File: src/rtl/acq_pkg.sv
// Shared types and host command codes for the acquisition sequencer.
// The state enum and command constants are used by the decoder and the sequencer.
package acq_pkg;

    typedef enum logic [1:0] {
        IDLE    = 2'd0,
        ARMED   = 2'd1,
        CAPTURE = 2'd2,
        DONE    = 2'd3
    } acq_state_t;

    localparam logic [7:0] CMD_ARM     = 8'h41;  // 'A'
    localparam logic [7:0] CMD_ABORT   = 8'h58;  // 'X'
    localparam logic [7:0] CMD_TRIGSRC = 8'h54;  // 'T'
    localparam logic [7:0] CMD_SLOPE   = 8'h53;  // 'S'
    localparam logic [7:0] CMD_DELAY   = 8'h44;  // 'D'
    localparam logic [7:0] CMD_CONT    = 8'h43;  // 'C'

    // One-hot, single-cycle command strobes from the decoder.
    typedef struct packed {
        logic arm;
        logic abort;
        logic trigsrc;
        logic slope;
        logic delay;
        logic cont;
    } acq_cmd_t;

endpackage

File: src/rtl/acq_if.sv
// Waveform buffer write port plus the ready/ack handshake with the readout sampler.
// The sequencer is the master; the buffer/readout side is the slave.
interface acq_if #(
    parameter int unsigned ADDR_W   = 10,
    parameter int unsigned SAMPLE_W = 14
);
    logic                wrEn;
    logic [ADDR_W-1:0]   wrAddr;
    logic [SAMPLE_W-1:0] wrData;
    logic                ready;
    logic                ack;
    logic [15:0]         waveNumber;

    modport master (
        output wrEn, wrAddr, wrData, ready, waveNumber,
        input  ack
    );

    modport slave (
        input  wrEn, wrAddr, wrData, ready, waveNumber,
        output ack
    );
endinterface

File: src/rtl/acq_cmd_decode.sv
// Host command decoder: two-register synchroniser, stability compare and last-command memory.
// Emits one-cycle strobes, combinationally, on the edge a new stable character is accepted.
module acq_cmd_decode
    import acq_pkg::*;
#(
    parameter int unsigned CMD_W = 8
) (
    input  logic             clk,
    input  logic             reset,
    input  logic [CMD_W-1:0] cmdChar,
    output acq_cmd_t         cmd
);

    logic [CMD_W-1:0] s1;
    logic [CMD_W-1:0] s2;
    logic [CMD_W-1:0] last_cmd;
    logic             accept;

    // The strobe is asserted on the same edge that loads last_cmd, so it lasts one cycle.
    assign accept = (s1 == s2) && (s2 != last_cmd);

    always_ff @(posedge clk or posedge reset) begin
        if (reset) begin
            s1       <= '0;
            s2       <= '0;
            last_cmd <= '0;
        end else begin
            s1 <= cmdChar;
            s2 <= s1;
            if (accept) begin
                last_cmd <= s2;
            end
        end
    end

    always_comb begin
        cmd = '0;
        if (accept) begin
            cmd.arm     = (s2 == CMD_W'(CMD_ARM));
            cmd.abort   = (s2 == CMD_W'(CMD_ABORT));
            cmd.trigsrc = (s2 == CMD_W'(CMD_TRIGSRC));
            cmd.slope   = (s2 == CMD_W'(CMD_SLOPE));
            cmd.delay   = (s2 == CMD_W'(CMD_DELAY));
            cmd.cont    = (s2 == CMD_W'(CMD_CONT));
        end
    end

endmodule

File: src/rtl/acq_sequencer.sv
// ADC capture sequencer: arm, trigger wait, fixed-length buffer write, readout handshake.
// Owns the trigger/delay configuration bits and the completed-waveform counter.
module acq_sequencer
    import acq_pkg::*;
#(
    parameter int unsigned SAMPLE_W = 14,
    parameter int unsigned DEPTH    = 1000,
    parameter int unsigned ADDR_W   = 10,
    parameter int unsigned CMD_W    = 8
) (
    input  logic                clk,
    input  logic                reset,
    input  logic [CMD_W-1:0]    cmdChar,
    input  logic                trigger,
    input  logic [SAMPLE_W-1:0] sampleIn,
    output logic                trigSource,
    output logic                trigSlope,
    output logic                delaySel,
    output logic                armed,
    acq_if.master               bus
);

    localparam logic [ADDR_W-1:0] LAST_ADDR = ADDR_W'(DEPTH - 1);

    acq_cmd_t            cmd;
    acq_state_t          state;
    logic                cont_mode;
    logic                wr_en;
    logic [ADDR_W-1:0]   wr_addr;
    logic [SAMPLE_W-1:0] wr_data;
    logic                ready_r;
    logic [15:0]         wave_cnt;
    logic                cfg_ok;

    acq_cmd_decode #(
        .CMD_W(CMD_W)
    ) u_cmd_decode (
        .clk    (clk),
        .reset  (reset),
        .cmdChar(cmdChar),
        .cmd    (cmd)
    );

    // Configuration may only change while no capture is pending or running.
    assign cfg_ok = (state == IDLE) || (state == DONE);

    always_ff @(posedge clk or posedge reset) begin
        if (reset) begin
            state      <= IDLE;
            cont_mode  <= 1'b0;
            trigSource <= 1'b0;
            trigSlope  <= 1'b0;
            delaySel   <= 1'b0;
            armed      <= 1'b0;
            wr_en      <= 1'b0;
            wr_addr    <= '0;
            wr_data    <= '0;
            ready_r    <= 1'b0;
            wave_cnt   <= '0;
        end else if (cmd.abort) begin
            // Abort overrides a coincident trigger or final write; the counter is untouched.
            state   <= IDLE;
            armed   <= 1'b0;
            wr_en   <= 1'b0;
            ready_r <= 1'b0;
        end else begin
            if (cfg_ok) begin
                if (cmd.trigsrc) trigSource <= ~trigSource;
                if (cmd.slope)   trigSlope  <= ~trigSlope;
                if (cmd.delay)   delaySel   <= ~delaySel;
                if (cmd.cont)    cont_mode  <= ~cont_mode;
            end

            unique case (state)
                IDLE: begin
                    if (cmd.arm) begin
                        state <= ARMED;
                        armed <= 1'b1;
                    end
                end

                ARMED: begin
                    if (trigger) begin
                        state   <= CAPTURE;
                        armed   <= 1'b0;
                        wr_en   <= 1'b1;
                        wr_addr <= '0;
                        wr_data <= sampleIn;
                    end
                end

                CAPTURE: begin
                    wr_data <= sampleIn;
                    if (wr_addr == LAST_ADDR) begin
                        state    <= DONE;
                        wr_en    <= 1'b0;
                        ready_r  <= 1'b1;
                        wave_cnt <= wave_cnt + 16'd1;
                    end else begin
                        wr_addr <= wr_addr + ADDR_W'(1);
                    end
                end

                DONE: begin
                    if (bus.ack) begin
                        ready_r <= 1'b0;
                        if (cont_mode) begin
                            state <= ARMED;
                            armed <= 1'b1;
                        end else begin
                            state <= IDLE;
                        end
                    end
                end

                default: begin
                    state <= IDLE;
                end
            endcase
        end
    end

    assign bus.wrEn       = wr_en;
    assign bus.wrAddr     = wr_addr;
    assign bus.wrData     = wr_data;
    assign bus.ready      = ready_r;
    assign bus.waveNumber = wave_cnt;

endmodule
File: src/flat_wrapper.sv
// flat-port wrapper written by rule: the top's interface ports become plain ports
module acq_sequencer_flat import acq_pkg::*;
#(
    parameter int unsigned SAMPLE_W = 14,
    parameter int unsigned DEPTH    = 1000,
    parameter int unsigned ADDR_W   = 10,
    parameter int unsigned CMD_W    = 8
)
  (clk, reset, cmdChar, trigger, sampleIn, trigSource, trigSlope, delaySel, armed, bus_wrEn, bus_wrAddr, bus_wrData, bus_ready, bus_waveNumber, bus_ack);
  acq_if #(.ADDR_W(ADDR_W), .SAMPLE_W(SAMPLE_W)) bus_i ();
  input  logic clk;
  input  logic reset;
  input  logic [CMD_W-1:0] cmdChar;
  input  logic trigger;
  input  logic [SAMPLE_W-1:0] sampleIn;
  output logic trigSource;
  output logic trigSlope;
  output logic delaySel;
  output logic armed;
  output wire logic [$bits(bus_i.wrEn)-1:0] bus_wrEn;
  output wire logic [$bits(bus_i.wrAddr)-1:0] bus_wrAddr;
  output wire logic [$bits(bus_i.wrData)-1:0] bus_wrData;
  output wire logic [$bits(bus_i.ready)-1:0] bus_ready;
  output wire logic [$bits(bus_i.waveNumber)-1:0] bus_waveNumber;
  input wire logic [$bits(bus_i.ack)-1:0] bus_ack;
  assign bus_wrEn = bus_i.wrEn;
  assign bus_wrAddr = bus_i.wrAddr;
  assign bus_wrData = bus_i.wrData;
  assign bus_ready = bus_i.ready;
  assign bus_waveNumber = bus_i.waveNumber;
  assign bus_i.ack = bus_ack;
  acq_sequencer #(.SAMPLE_W(SAMPLE_W), .DEPTH(DEPTH), .ADDR_W(ADDR_W), .CMD_W(CMD_W)) u_core (.clk(clk), .reset(reset), .cmdChar(cmdChar), .trigger(trigger), .sampleIn(sampleIn), .trigSource(trigSource), .trigSlope(trigSlope), .delaySel(delaySel), .armed(armed), .bus(bus_i));
endmodule
File: config.mk
export PLATFORM = ihp-sg13g2
export DESIGN_NAME = acq_sequencer_flat
export DESIGN_NICKNAME = d
export VERILOG_FILES = /design/src/rtl/acq_pkg.sv /design/src/rtl/acq_if.sv /design/src/rtl/acq_cmd_decode.sv /design/src/rtl/acq_sequencer.sv /design/src/flat_wrapper.sv
export SDC_FILE = /design/constraint.sdc
export NUM_CORES = 1
export LEC_CHECK = 0
export BUFFER_PORTS_ARGS = -buffer_cell sg13g2_buf_2
export CAP_MARGIN = 0
export CORE_MARGIN = 22
export CORE_UTILIZATION = 35
export CTS_CLUSTER_SIZE = 5
export DETAILED_ROUTE_END_ITERATION = 16
export PLACE_DENSITY = 0.58
export SLEW_MARGIN = 20
export SYNTH_ARGS = -nofsm -noshare
export SYNTH_HDL_FRONTEND = slang
export SYNTH_SLANG_ARGS = --single-unit
File: constraint.sdc
create_clock -name clk -period 2 [get_ports clk]
set_clock_uncertainty 0.05 [all_clocks]
set_input_delay 0.3 -clock clk [delete_from_list [all_inputs] [get_ports clk]]
set_output_delay 0.3 -clock clk [all_outputs]
set_load 0.005 [all_outputs]
File: ihp-sg13g2_excerpts/config.mk
# From ihp-sg13g2/config.mk (excerpt)
# The design's config.mk overrides what is set with ?=.
export DONT_USE_CELLS += \
sg13g2_lgcp_1 \
sg13g2_sighold \
sg13g2_slgcp_1 \
sg13g2_dfrbp_2
export MIN_ROUTING_LAYER    ?= Metal2
export MAX_ROUTING_LAYER    ?= Metal5
File: ihp-sg13g2_excerpts/tech.lef
# From ihp-sg13g2/lef/sg13g2_tech.lef (excerpt)
LAYER Metal2
  TYPE ROUTING ;
  DIRECTION VERTICAL ;
  PITCH 0.48 ;
  WIDTH 0.20 ;
END Metal2
LAYER Metal3
  TYPE ROUTING ;
  DIRECTION HORIZONTAL ;
  PITCH 0.42 ;
  WIDTH 0.20 ;
END Metal3
LAYER Metal4
  TYPE ROUTING ;
  DIRECTION VERTICAL ;
  PITCH 0.48 ;
  WIDTH 0.20 ;
END Metal4
LAYER Metal5
  TYPE ROUTING ;
  DIRECTION HORIZONTAL ;
  PITCH 0.42 ;
  WIDTH 0.20 ;
END Metal5
# From ihp-sg13g2/lef/sg13g2_stdcell.lef (excerpt)
SITE CoreSite
  CLASS CORE ;
  SIZE 0.48 BY 3.78 ;
END CoreSite
File: ihp-sg13g2_excerpts/setRC.tcl
# From ihp-sg13g2/setRC.tcl (excerpt)
# Resistance in kohm and capacitance in pF, per um of wire. Final timing uses extracted values instead.
set_layer_rc -layer Metal2 -resistance 2.53519E-03 -capacitance 1.69121E-04
set_layer_rc -layer Metal3 -resistance 1.54329E-03 -capacitance 1.82832E-04
set_layer_rc -layer Metal4 -resistance 6.31424E-04 -capacitance 1.66454E-04
set_layer_rc -layer Metal5 -resistance 6.84051E-04 -capacitance 8.57431E-05
set_wire_rc -signal -resistance 2.07259E-03 -capacitance 1.73072E-04
set_wire_rc -clock -resistance 2.48603E-03 -capacitance 1.44812E-04
File: ihp-sg13g2_excerpts/cells.lib
/* An excerpt, not the whole library; the values are those that the flow read. Cells: for some kinds
   of gate, the type with the most total area after synthesis. It also covers part of the worst
   setup path after layout. Delay tables are given for some arcs of that path, cut to the rows and
   columns near its slews and loads. Of an arc's conditions, only those that set its delay on the
   path are kept. The other tables are samples, cut to their first index points. Everything else is
   left out. */
/* ihp-sg13g2/lib/sg13g2_stdcell_typ_1p20V_25C.lib */
library (sg13g2_stdcell_typ_1p20V_25C) {
  delay_model : table_lookup;
  capacitive_load_unit (1,pf);
  leakage_power_unit : "1pW";
  time_unit : "1ns";
  voltage_unit : "1V";
  nom_temperature : 25;
  nom_voltage : 1.2;
  operating_conditions (sg13g2_stdcell_typ_1p20V_25C) {
    process : 1;
    temperature : 25;
    voltage : 1.2;
  }
  power_lut_template (POWER_7x7ds1) {
    variable_1 : input_transition_time;
    variable_2 : total_output_net_capacitance;
  }
  lu_table_template (TIMING_DELAY_7x7ds1) {
    variable_1 : input_net_transition;
    variable_2 : total_output_net_capacitance;
  }
  power_lut_template (passive_POWER_7x1ds1) {
    variable_1 : input_transition_time;
  }
  cell (sg13g2_buf_1) {
    area : 7.2576;
    pin (X) {
      direction : "output";
      function : "A";
      timing () {
        related_pin : "A";
        timing_sense : positive_unate;
        timing_type : combinational;
        cell_rise (TIMING_DELAY_7x7ds1) {
          index_1 ("0.0966, 0.174, 0.3294");
          index_2 ("0.0234, 0.039");
          values ( \
            "0.149228, 0.192875", \
            "0.170779, 0.214343", \
            "0.202704, 0.246186" \
          );
        }
      }
    }
    pin (A) {
      direction : "input";
      capacitance : 0.00226339;
      rise_capacitance : 0.00229273;
      fall_capacitance : 0.00223405;
    }
  }
  cell (sg13g2_dfrbpq_1) {
    area : 48.9888;
    cell_leakage_power : 510.516;
    pin (Q) {
      direction : "output";
      function : "IQ";
      timing () {
        related_pin : "CLK";
        timing_sense : non_unate;
        timing_type : rising_edge;
        cell_fall (TIMING_DELAY_7x7ds1) {
          index_1 ("0.0186, 0.0966, 0.174");
          index_2 ("0.001, 0.0234");
          values ( \
            "0.154285, 0.209118", \
            "0.191894, 0.246853", \
            "0.217177, 0.272107" \
          );
        }
      }
    }
    pin (CLK) {
      direction : "input";
      capacitance : 0.00276968;
      rise_capacitance : 0.00296935;
      fall_capacitance : 0.00253673;
      internal_power () {
        rise_power (passive_POWER_7x1ds1) {
          index_1 ("0.0186, 0.0966");
          values ( \
            "0.0110468, 0.0106605" \
          );
        }
      }
    }
    pin (D) {
      direction : "input";
      capacitance : 0.00141962;
      rise_capacitance : 0.00140953;
      fall_capacitance : 0.00142972;
    }
    pin (RESET_B) {
      direction : "input";
      capacitance : 0.00508666;
      rise_capacitance : 0.00509659;
      fall_capacitance : 0.00507838;
    }
    ff (IQ,IQN) {
      clear : "RESET_B'";
      clocked_on : "CLK";
      next_state : "D";
    }
  }
  cell (sg13g2_mux2_1) {
    area : 18.144;
    cell_leakage_power : 246.339;
    pin (X) {
      direction : "output";
      function : "(!S*A0)+(S*A1)";
      internal_power () {
        related_pin : "S";
        rise_power (POWER_7x7ds1) {
          index_1 ("0.0186, 0.0966");
          index_2 ("0.001, 0.0234");
          values ( \
            "0.00907677, 0.00945737", \
            "0.00898543, 0.00934673" \
          );
        }
      }
    }
    pin (A0) {
      direction : "input";
      capacitance : 0.00278055;
      rise_capacitance : 0.00282301;
      fall_capacitance : 0.00273808;
    }
    pin (A1) {
      direction : "input";
      capacitance : 0.00288461;
      rise_capacitance : 0.0029269;
      fall_capacitance : 0.00284232;
    }
    pin (S) {
      direction : "input";
      capacitance : 0.00505031;
      rise_capacitance : 0.00509659;
      fall_capacitance : 0.00500403;
    }
  }
  cell (sg13g2_nand2b_1) {
    area : 9.072;
    pin (Y) {
      direction : "output";
      function : "!(!A_N*B)";
      timing () {
        related_pin : "A_N";
        timing_sense : positive_unate;
        timing_type : combinational;
        cell_fall (TIMING_DELAY_7x7ds1) {
          index_1 ("0.0186, 0.0966");
          index_2 ("0.001, 0.0234");
          values ( \
            "0.0626503, 0.158686", \
            "0.0948581, 0.191487" \
          );
        }
      }
    }
    pin (A_N) {
      direction : "input";
      capacitance : 0.00224218;
      rise_capacitance : 0.0022721;
      fall_capacitance : 0.00221226;
    }
    pin (B) {
      direction : "input";
      capacitance : 0.00302537;
      rise_capacitance : 0.00314371;
      fall_capacitance : 0.00290704;
    }
  }
  cell (sg13g2_nand4_1) {
    area : 10.8864;
    pin (Y) {
      direction : "output";
      function : "!(A*B*C*D)";
      timing () {
        related_pin : "D";
        timing_sense : negative_unate;
        timing_type : combinational;
        cell_fall (TIMING_DELAY_7x7ds1) {
          index_1 ("0.174, 0.3294");
          index_2 ("0.001, 0.0234");
          values ( \
            "0.1265, 0.313436", \
            "0.15249, 0.354015" \
          );
        }
      }
    }
    pin (A) {
      direction : "input";
      capacitance : 0.00287103;
      rise_capacitance : 0.00290247;
      fall_capacitance : 0.00283958;
    }
    pin (B) {
      direction : "input";
      capacitance : 0.00301034;
      rise_capacitance : 0.00310698;
      fall_capacitance : 0.00291369;
    }
    pin (C) {
      direction : "input";
      capacitance : 0.00302907;
      rise_capacitance : 0.00313842;
      fall_capacitance : 0.00291972;
    }
    pin (D) {
      direction : "input";
      capacitance : 0.00299934;
      rise_capacitance : 0.00312127;
      fall_capacitance : 0.00287742;
    }
  }
  cell (sg13g2_nor3_2) {
    area : 16.3296;
    pin (Y) {
      direction : "output";
      function : "!(A+B+C)";
      timing () {
        related_pin : "C";
        timing_sense : negative_unate;
        timing_type : combinational;
        cell_rise (TIMING_DELAY_7x7ds1) {
          index_1 ("0.0966, 0.174");
          index_2 ("0.001, 0.0468");
          values ( \
            "0.0695274, 0.282839", \
            "0.0837911, 0.313448" \
          );
        }
      }
    }
    pin (A) {
      direction : "input";
      capacitance : 0.00575969;
      rise_capacitance : 0.00569391;
      fall_capacitance : 0.00582547;
    }
    pin (B) {
      direction : "input";
      capacitance : 0.0057518;
      rise_capacitance : 0.00575015;
      fall_capacitance : 0.00575344;
    }
    pin (C) {
      direction : "input";
      capacitance : 0.00557185;
      rise_capacitance : 0.00574315;
      fall_capacitance : 0.00540054;
    }
  }
  cell (sg13g2_nor4_2) {
    area : 21.7728;
    pin (Y) {
      direction : "output";
      function : "!(A+B+C+D)";
      timing () {
        related_pin : "D";
        timing_sense : negative_unate;
        timing_type : combinational;
        cell_rise (TIMING_DELAY_7x7ds1) {
          index_1 ("0.0186, 0.0966");
          index_2 ("0.001, 0.0468, 0.078");
          values ( \
            "0.0622659, 0.339914, 0.524625", \
            "0.0865372, 0.365531, 0.550956" \
          );
        }
      }
    }
    pin (A) {
      direction : "input";
      capacitance : 0.00575888;
      rise_capacitance : 0.00569235;
      fall_capacitance : 0.0058254;
    }
    pin (B) {
      direction : "input";
      capacitance : 0.00571716;
      rise_capacitance : 0.00569981;
      fall_capacitance : 0.0057345;
    }
    pin (C) {
      direction : "input";
      capacitance : 0.00567206;
      rise_capacitance : 0.00570015;
      fall_capacitance : 0.00564397;
    }
    pin (D) {
      direction : "input";
      capacitance : 0.00553397;
      rise_capacitance : 0.00571868;
      fall_capacitance : 0.00534926;
    }
  }
  cell (sg13g2_o21ai_1) {
    area : 9.072;
    cell_leakage_power : 126.64;
    pin (Y) {
      direction : "output";
      function : "!((A1+A2)*B1)";
    }
    pin (A1) {
      direction : "input";
      capacitance : 0.00337155;
      rise_capacitance : 0.00346418;
      fall_capacitance : 0.00327892;
    }
    pin (A2) {
      direction : "input";
      capacitance : 0.0033406;
      rise_capacitance : 0.00352754;
      fall_capacitance : 0.00315366;
    }
    pin (B1) {
      direction : "input";
      capacitance : 0.00320963;
      rise_capacitance : 0.00329962;
      fall_capacitance : 0.00311964;
    }
  }
  cell (sg13g2_xnor2_1) {
    area : 14.5152;
    cell_leakage_power : 194.767;
    pin (Y) {
      direction : "output";
      function : "!(A^B)";
      timing () {
        related_pin : "B";
        timing_sense : positive_unate;
        timing_type : combinational;
        when : "A";
        cell_rise (TIMING_DELAY_7x7ds1) {
          index_1 ("0.0186, 0.0966");
          index_2 ("0.001, 0.0234");
          values ( \
            "0.0680719, 0.134896", \
            "0.100331, 0.168662" \
          );
        }
      }
    }
    pin (A) {
      direction : "input";
      capacitance : 0.00562179;
      rise_capacitance : 0.00565498;
      fall_capacitance : 0.0055886;
    }
    pin (B) {
      direction : "input";
      capacitance : 0.00508831;
      rise_capacitance : 0.00510961;
      fall_capacitance : 0.00506701;
    }
  }
}
* Yosys cells after proc, flatten, opt, wreduce, memory -nomap -nowiden
Index checks and enable logic that the tools add are counted.
** Cells by class
- $add $sub $neg :: 2
- Equality and inequality tests :: 19
- Muxes and demuxes :: 27
- Bitwise gates (word level) :: 5
- Reductions and logical operators :: 18
** Operator list (number)
- == test 8 x 7 -> 1 bit, second input constant :: 6
- case mux 14 bit (2 select lines) :: 1
- AND reduction 3 bit :: 8
- 2-to-1 mux 10 bit :: 2
- case mux 10 bit (2 select lines) :: 1
- adder 16 x 1 -> 16 bit, second input constant :: 1
- 2-to-1 mux 14 bit :: 1
- 2-to-1 mux 1 bit :: 12
- adder 10 x 1 -> 10 bit, second input constant :: 1
- == test 10 bit, second input constant :: 1
- 2-to-1 mux 2 bit :: 5
- inequality test 3 x 1 -> 1 bit, second input constant :: 3
- == test 8 bit :: 1
- inequality test 8 bit :: 1
- case mux 2 bit (4 select lines) :: 1
- AND reduction 4 bit :: 2
- 2-to-1 mux 6 bit :: 1
- inequality test 3 x 2 -> 1 bit, second input constant :: 2
- nonzero test 3 bit :: 2
- inverter 1 bit :: 5
- AND reduction 5 bit :: 1
- == test 2 bit, second input constant :: 2
- inequality test 2 bit, second input constant :: 2
- case mux 1 bit (2 select lines) :: 2
- other kinds (7) :: 7
** Storage, ports and cells
- Register bits after elaboration :: 73
- Word-level logic and storage cells :: 85

* Logic depth before layout (Yosys ltp)
- Depth in word-level cells :: 6
- Mapped depth :: 8
- Gate-level depth less buffers :: 6

* Hierarchy
Synthesis repeated with hierarchy kept, for this count alone.
** Unflattened totals
- Cell total of the unflattened synthesis :: 265
- Area total of the unflattened synthesis :: 5851.4 µm²
** By module, submodules not included
- acq_sequencer :: instances 1, cells each 192, area an instance 3968.0 µm², seq. area each 2400.5 µm²
- acq_cmd_decode :: instances 1, cells each 73, area an instance 1883.3 µm², seq. area each 1175.7 µm²

* Least setup slack after synthesis
Ideal clock, no wire load.
- Path kind :: reg2reg
- Start :: reg u_core.u_cmd_decode.s2[3]
- End :: reg u_core.wr_data[0] (netlist: u_core.bus.wrData[0])
- Library setup time :: 0.122 ns
- Arrival time :: 1.128 ns
- Required time :: 1.828 ns
- Path slack :: 0.700 ns
- Stages on the path, launching flop included :: 9
- Buffers on the path :: 2
- Cell sequence :: dfrbpq_1 > xor2_1 > nor4_1 > nand2_1 > nor3_2 > nand2b_1 > buf_4 > buf_8 > mux2_1
** On the way
- Longest elaborated chain between the ends :: 5
- Elaborated cells on any way between the ends :: 7
- Those cells by class :: 3 x eq/ne; 1 x mux; 1 x bitwise; 2 x reduce/logical
** Ends and longest elaborated chain
- start: declaration :: RTL line acq_cmd_decode.sv:15 : logic [CMD_W-1:0] s2;
- start signal: assignment :: RTL line acq_cmd_decode.sv:25 : s2 <= '0;
- start signal: assignment :: RTL line acq_cmd_decode.sv:29 : s2 <= s1;
- == test 8 bit / inequality test 8 bit (equally long branches) :: RTL line acq_cmd_decode.sv:20 : assign accept = (s1 == s2) && (s2 != last_cmd);
- logical AND 1 bit :: RTL line acq_cmd_decode.sv:20
- 2-to-1 mux 6 bit * :: RTL line acq_cmd_decode.sv:38 : if (accept) begin
- inverter 1 bit (no source line) *
- AND reduction 3 bit (no source line) *
- end signal: assignment :: RTL line acq_sequencer.sv:88 : wr_data <= sampleIn;
- end signal: assignment :: RTL line acq_sequencer.sv:93 : wr_data <= sampleIn;
- end: declaration :: RTL line acq_sequencer.sv:30 : logic [SAMPLE_W-1:0] wr_data;
Every way passes the cells marked *; elsewhere a longest branch is shown, timed or not.
A chain may end at the register's enable or synchronous reset.

* Worst setup path in the final report
- Start :: reg u_core.u_cmd_decode.s2[5]
- End :: reg u_core.wave_cnt[8] (netlist: u_core.bus.waveNumber[8])
** On the way
- Longest elaborated chain between the ends :: 5
- Elaborated cells on any way between the ends :: 7
- Those cells by class :: 3 x eq/ne; 1 x mux; 1 x bitwise; 2 x reduce/logical
** Ends and longest elaborated chain
- == test 8 bit / inequality test 8 bit (equally long branches) :: RTL line acq_cmd_decode.sv:20
- logical AND 1 bit :: RTL line acq_cmd_decode.sv:20
- 2-to-1 mux 6 bit * :: RTL line acq_cmd_decode.sv:38
- inverter 1 bit (no source line) *
- AND reduction 3 bit (no source line) *
- end signal: assignment :: RTL line acq_sequencer.sv:98 : wave_cnt <= wave_cnt + 16'd1;
- end: declaration :: RTL line acq_sequencer.sv:32 : logic [15:0] wave_cnt;
Marks and branches as above.

* Cells and area after synthesis, for the excerpt's cell types
** Instances and area
- dfrbpq_1 :: number 73, area of all instances 3576.2 µm²
- mux2_1 :: number 22, area of all instances 399.2 µm²
- xnor2_1 :: number 20, area of all instances 290.3 µm²
- o21ai_1 :: number 17, area of all instances 154.2 µm²
- nand4_1 :: number 11, area of all instances 119.8 µm²
- nor4_2 :: number 2, area of all instances 43.5 µm²
- buf_1 :: number 5, area of all instances 36.3 µm²
- nand2b_1 :: number 4, area of all instances 36.3 µm²
- nor3_2 :: number 1, area of all instances 16.3 µm²
- other types (22) :: number 125, area of all instances 1290.0 µm²
- all cells :: number 280, area of all instances 5962.1 µm²

* Worst setup path after layout, arc by arc
Extracted parasitics: loads include the wires, and delays are computed at the effective capacitance, not at the whole load.
** Launch
- Path kind :: reg2reg
- Launch clock arrival :: 0.3300 ns
** Arcs
- dfrbpq_1 :: arc CLK to Q, transitions rise to fall, wire delay to the input 0.0000 ns, input transition 0.0353 ns, fanout 4, output load 0.0214 pF, cell delay 0.2122 ns
- nand2b_1 :: arc A_N to Y, transitions fall to fall, wire delay to the input 0.0001 ns, input transition 0.0732 ns, fanout 2, output load 0.0112 pF, cell delay 0.1290 ns
- nor4_2 :: arc D to Y, transitions fall to rise, wire delay to the input 0.0001 ns, input transition 0.0813 ns, fanout 3, output load 0.0156 pF, cell delay 0.1702 ns
- nand4_1 :: arc D to Y, transitions rise to fall, wire delay to the input 0.0001 ns, input transition 0.1871 ns, fanout 1, output load 0.0064 pF, cell delay 0.1738 ns
- nor3_2 :: arc C to Y, transitions fall to rise, wire delay to the input 0.0001 ns, input transition 0.1155 ns, fanout 5, output load 0.0233 pF, cell delay 0.1787 ns
- buf_1 :: arc A to X, transitions rise to rise, wire delay to the input 0.0004 ns, input transition 0.1828 ns, fanout 8, output load 0.0350 pF, cell delay 0.2047 ns
- buf_1 :: arc A to X, transitions rise to rise, wire delay to the input 0.0005 ns, input transition 0.1487 ns, fanout 7, output load 0.0280 pF, cell delay 0.1765 ns
- nand3b_1 :: arc A_N to Y, transitions rise to rise, wire delay to the input 0.0001 ns, input transition 0.1206 ns, fanout 1, output load 0.0060 pF, cell delay 0.1094 ns
- xnor2_1 :: arc B to Y, transitions rise to rise, wire delay to the input 0.0000 ns, input transition 0.0605 ns, fanout 1, output load 0.0024 pF, cell delay 0.0896 ns
** End of the path
- Arrival time :: 1.7756 ns
- Required time :: 2.1496 ns
- Path slack :: 0.3740 ns

==> impl_metrics.env <==
export IMPL_slowest_delay_ns=0.21
export IMPL_worst_pin_slew_ns=0.350
export IMPL_fin_crit_sh_pct=81.3
export IMPL_ctsResizeCount=0
export IMPL_cts_sinks=73
export IMPL_cts_tree="done"
export IMPL_place_congestion=0.533
export IMPL_cts_post_setup_buffers_inserted=0
export IMPL_coreArea_um2=16700
export IMPL_clk_latency_ns=0.33
export IMPL_fill_cells=1016
export IMPL_crit_path_start_kind="flop"
export IMPL_cts_buffers_inserted=17
export IMPL_reg2reg_depth=8
export IMPL_clockRootBuffer="buf_4"
export IMPL_fmax_mhz=615
export IMPL_drv_slew=0
export IMPL_cap_violations=0
export IMPL_path_max_fanout=8
export IMPL_tap_cells=0
export IMPL_violations="fanout limit"
export IMPL_ir_worst_vdd_mv=5.71
export IMPL_hold_depth=2
export IMPL_antenna_found_initial=0
export IMPL_io_pins=72
export IMPL_final_setup_tns_ns=0
export IMPL_crit_path_end_kind="flop"
export IMPL_fin_util_pct=43.2
export IMPL_r2r_end="u_core.bus.waveNumber[8]$_DFFE_PP0P_"
export IMPL_crit_chain="nand2b_1 -> nor4_2 -> nand4_1 -> nor3_2 -> buf_1 -> buf_1 -> nand3b_1 -> xnor2_1"
export IMPL_numPortBuffers=71
export IMPL_routedWlPerCell_um=27.1
export IMPL_cpMaxStageDelayCell="dfrbpq_1"
export IMPL_rrSetupSlack_ns=0.37
export IMPL_worstSetupPathType="flop to flop"
export IMPL_cp_common_cell="buf_1"
export IMPL_viasPerCell=5.86
export IMPL_syn_num_nets=306
export IMPL_grt_start_max_net_pins=17
export IMPL_r2r_start="u_core.u_cmd_decode.s2[5]$_DFF_PP0_"
export IMPL_syn_inst=280
export IMPL_drtIter0Drc=69
export IMPL_die_w_um=175
export IMPL_drt_pre_antenna_iters=4
export IMPL_diodes=0
export IMPL_layout_drive_gt1_share_pct=23.1
export IMPL_initial_core_util_pct=35.7
export IMPL_vias=2332
export IMPL_crit_arrival_ns=1.78
export IMPL_cts_reportedPaths_clkPinSlew_ns=0.04
export IMPL_hold_class="primary input to flop"
export IMPL_cts_buffer_depth=2
export IMPL_synth_seq_area_share_pct=60.0
export IMPL_ys_flop_type="dfrbpq_1"
export IMPL_yosys_register_bits=73
export IMPL_htree_levels=4
export IMPL_relSlewSlack_pct=86.0
export IMPL_status="complete, but fails checks"
export IMPL_finalCriticalPeriod_ns=1.63
export IMPL_grt_usage_pct=5.05
export IMPL_setup_viol=0
export IMPL_power_density_nw_per_um2=560
export IMPL_postRouteAntennaNets=0
export IMPL_drv_fanout=1
export IMPL_grt_pass1_vias=2604
export IMPL_finalHoldViolCount=0
export IMPL_holdPathEnd="u_core.armed$_DFFE_PP0P_"
export IMPL_drc=0
export IMPL_cp_required_ns=2.15
export IMPL_yosys_warnings=1
export IMPL_ys_types=31
export IMPL_p_leak_uw=0.632
export IMPL_gr_total_overflow=0
export IMPL_cts_hold_buf=8
export IMPL_grt_pass1_wl_um=17200
export IMPL_syn_avg_cell_area_um2=21.3
export IMPL_rsz0062_at_grt="no"
export IMPL_syn_area_um2=5960
export IMPL_hp_start="trigger"
export IMPL_final_nets=419
export IMPL_placementRows=34
export IMPL_syn_to_final_growth_pct=21.3
export IMPL_die_h_um=175
export IMPL_routed_wl_um=10800
export IMPL_dp_hpwl_um=8240
export IMPL_die_area_um2=30500
## stage by stage
step           hold slack [ns]  setup WS, ns  cells  power, µW  instance area (µm²)
2_1_floorplan            0.151         0.171    280       2830                 5960
3_3_place_gp             0.160         0.427    366       3050                 6670
3_5_place_dp             0.158         0.382    366       3060                 6670
4_1_cts                 0.0732         0.363    398       4100                 7230
5_1_grt                 0.0556         0.240    398       4230                 7230
6_report                0.0891         0.374    398       4050                 7230
## layout make-up
| cell class | instances | area (µm²) | area share, % |
|---|---|---|---|
| clock buffer | 17 | 392 | 5.42 |
| inverter | 13 | 70.8 | 0.979 |
| sequential | 73 | 3580 | 49.5 |
| multi-input combinational | 183 | 2190 | 30.3 |
| timing repair buffer | 105 | 963 | 13.3 |
| clock inverter | 7 | 38.1 | 0.527 |
## sequential cells by signal, indices dropped and copies added, names as in the netlist, 2 cells and up
| signal | count |
|---|---|
| u_core.state | 2 |
| u_core.bus.waveNumber | 16 |
| u_core.u_cmd_decode.last_cmd | 8 |
| u_core.bus.wrData | 14 |
| u_core.bus.wrAddr | 10 |
| u_core.u_cmd_decode.s2 | 8 |
| u_core.u_cmd_decode.s1 | 8 |
## cell families (layout without fill, tap and decap cells)
| group | Yosys count | in the layout | share of synthesized area, % |
|---|---|---|---|
| flip-flops | 73 | 73 | 60.0 |
| XOR/XNOR | 36 | 36 | 8.76 |
| multiplexers | 22 | 22 | 6.70 |
| AO/OA/AOI/OAI | 32 | 32 | 5.36 |
| AND/OR/NAND/NOR | 93 | 93 | 15.9 |
| buffers and inverters | 24 | 142 | 3.29 |
## synth_stat cells (8+ instances only)
| cell type | n | share of area [%] |
|---|---|---|
| dfrbpq_1 | 73 | 60 |
| mux2_1 | 22 | 6.7 |
| xnor2_1 | 20 | 4.9 |
| o21ai_1 | 17 | 2.6 |
| xor2_1 | 16 | 3.9 |
| inv_1 | 13 | 1.2 |
| nand2_1 | 11 | 1.3 |
| nand3b_1 | 11 | 2.3 |
| nand4_1 | 11 | 2.0 |
| nor3_1 | 11 | 1.7 |
| nand3_1 | 10 | 1.5 |
| a21oi_1 | 8 | 1.2 |
| nor2_1 | 8 | 0.97 |
## worst max-delay path: cells and delay by family (launching register included)
| family | cells | cell delay, ns |
|---|---|---|
| and+or+nand+nor | 5 | 0.76 |
| DFF | 1 | 0.21 |
| buffers and inverters | 2 | 0.38 |
| xor gates and xnor gates | 1 | 0.09 |
## where the power goes
| part | internal, µW | total, µW | switching, µW |
|---|---|---|---|
| clock network | 612 | 1010 | 400 |
| registers | 2280 | 2390 | 109 |
| logic | 362 | 644 | 282 |
## per-layer routing
layer	global-route usage [%]	up-vias	wire (µm)
Metal1	-	1270	-
Metal2	11.7	1045	5460
Metal3	8.81	17	5300
Metal4	0	0	46
Metal5	0	-	0
## how the worst max path moves through the flow
| stage | end | startpoint | slack, ns | cells after the start |
|---|---|---|---|---|
| floorplan | u_core.armed$_DFFE_PP0P_ | reset | 0.17 | 1 |
| global placement | u_core.bus.waveNumber[8]$_DFFE_PP0P_ | u_core.u_cmd_decode.s2[7]$_DFF_PP0_ | 0.43 | 8 |
| detailed placement | u_core.bus.wrData[7]$_DFFE_PP0P_ | u_core.u_cmd_decode.s2[5]$_DFF_PP0_ | 0.38 | 7 |
| CTS | u_core.bus.waveNumber[8]$_DFFE_PP0P_ | u_core.u_cmd_decode.s2[5]$_DFF_PP0_ | 0.36 | 8 |
| global route | u_core.bus.waveNumber[8]$_DFFE_PP0P_ | u_core.u_cmd_decode.s2[5]$_DFF_PP0_ | 0.24 | 8 |
| finish | u_core.bus.waveNumber[8]$_DFFE_PP0P_ | u_core.u_cmd_decode.s2[5]$_DFF_PP0_ | 0.37 | 8 |
## cell usage in the layout (no fill, tap or decap)
cell type / Yosys / routed
dfrbpq_1: 73 / 73
buf_2: 3 / 71
buf_1: 5 / 26
mux2_1: 22 / 22
inv_1: 13 / 20
xnor2_1: 20 / 20
o21ai_1: 17 / 17
xor2_1: 16 / 16
buf_8: 2 / 16
nand4_1: 11 / 11
nand2_1: 11 / 11
nor3_1: 11 / 11
nand3b_1: 11 / 11
nand3_1: 10 / 10
nor2_1: 8 / 8
a21oi_1: 8 / 8
dlygate4sd3_1: 0 / 8
nor4_1: 7 / 7
a21o_1: 5 / 5
nand2b_1: 4 / 4
nor2b_1: 4 / 4
and2_1: 4 / 4
nor4_2: 2 / 2
and3_1: 2 / 2
or4_1: 2 / 2
and4_1: 2 / 2
a221oi_1: 2 / 2
nor3_2: 1 / 1
nor2_2: 1 / 1
or3_1: 1 / 1
or2_1: 1 / 1
buf_4: 1 / 1
No activity file was read; power rests on OpenSTA's default activity.
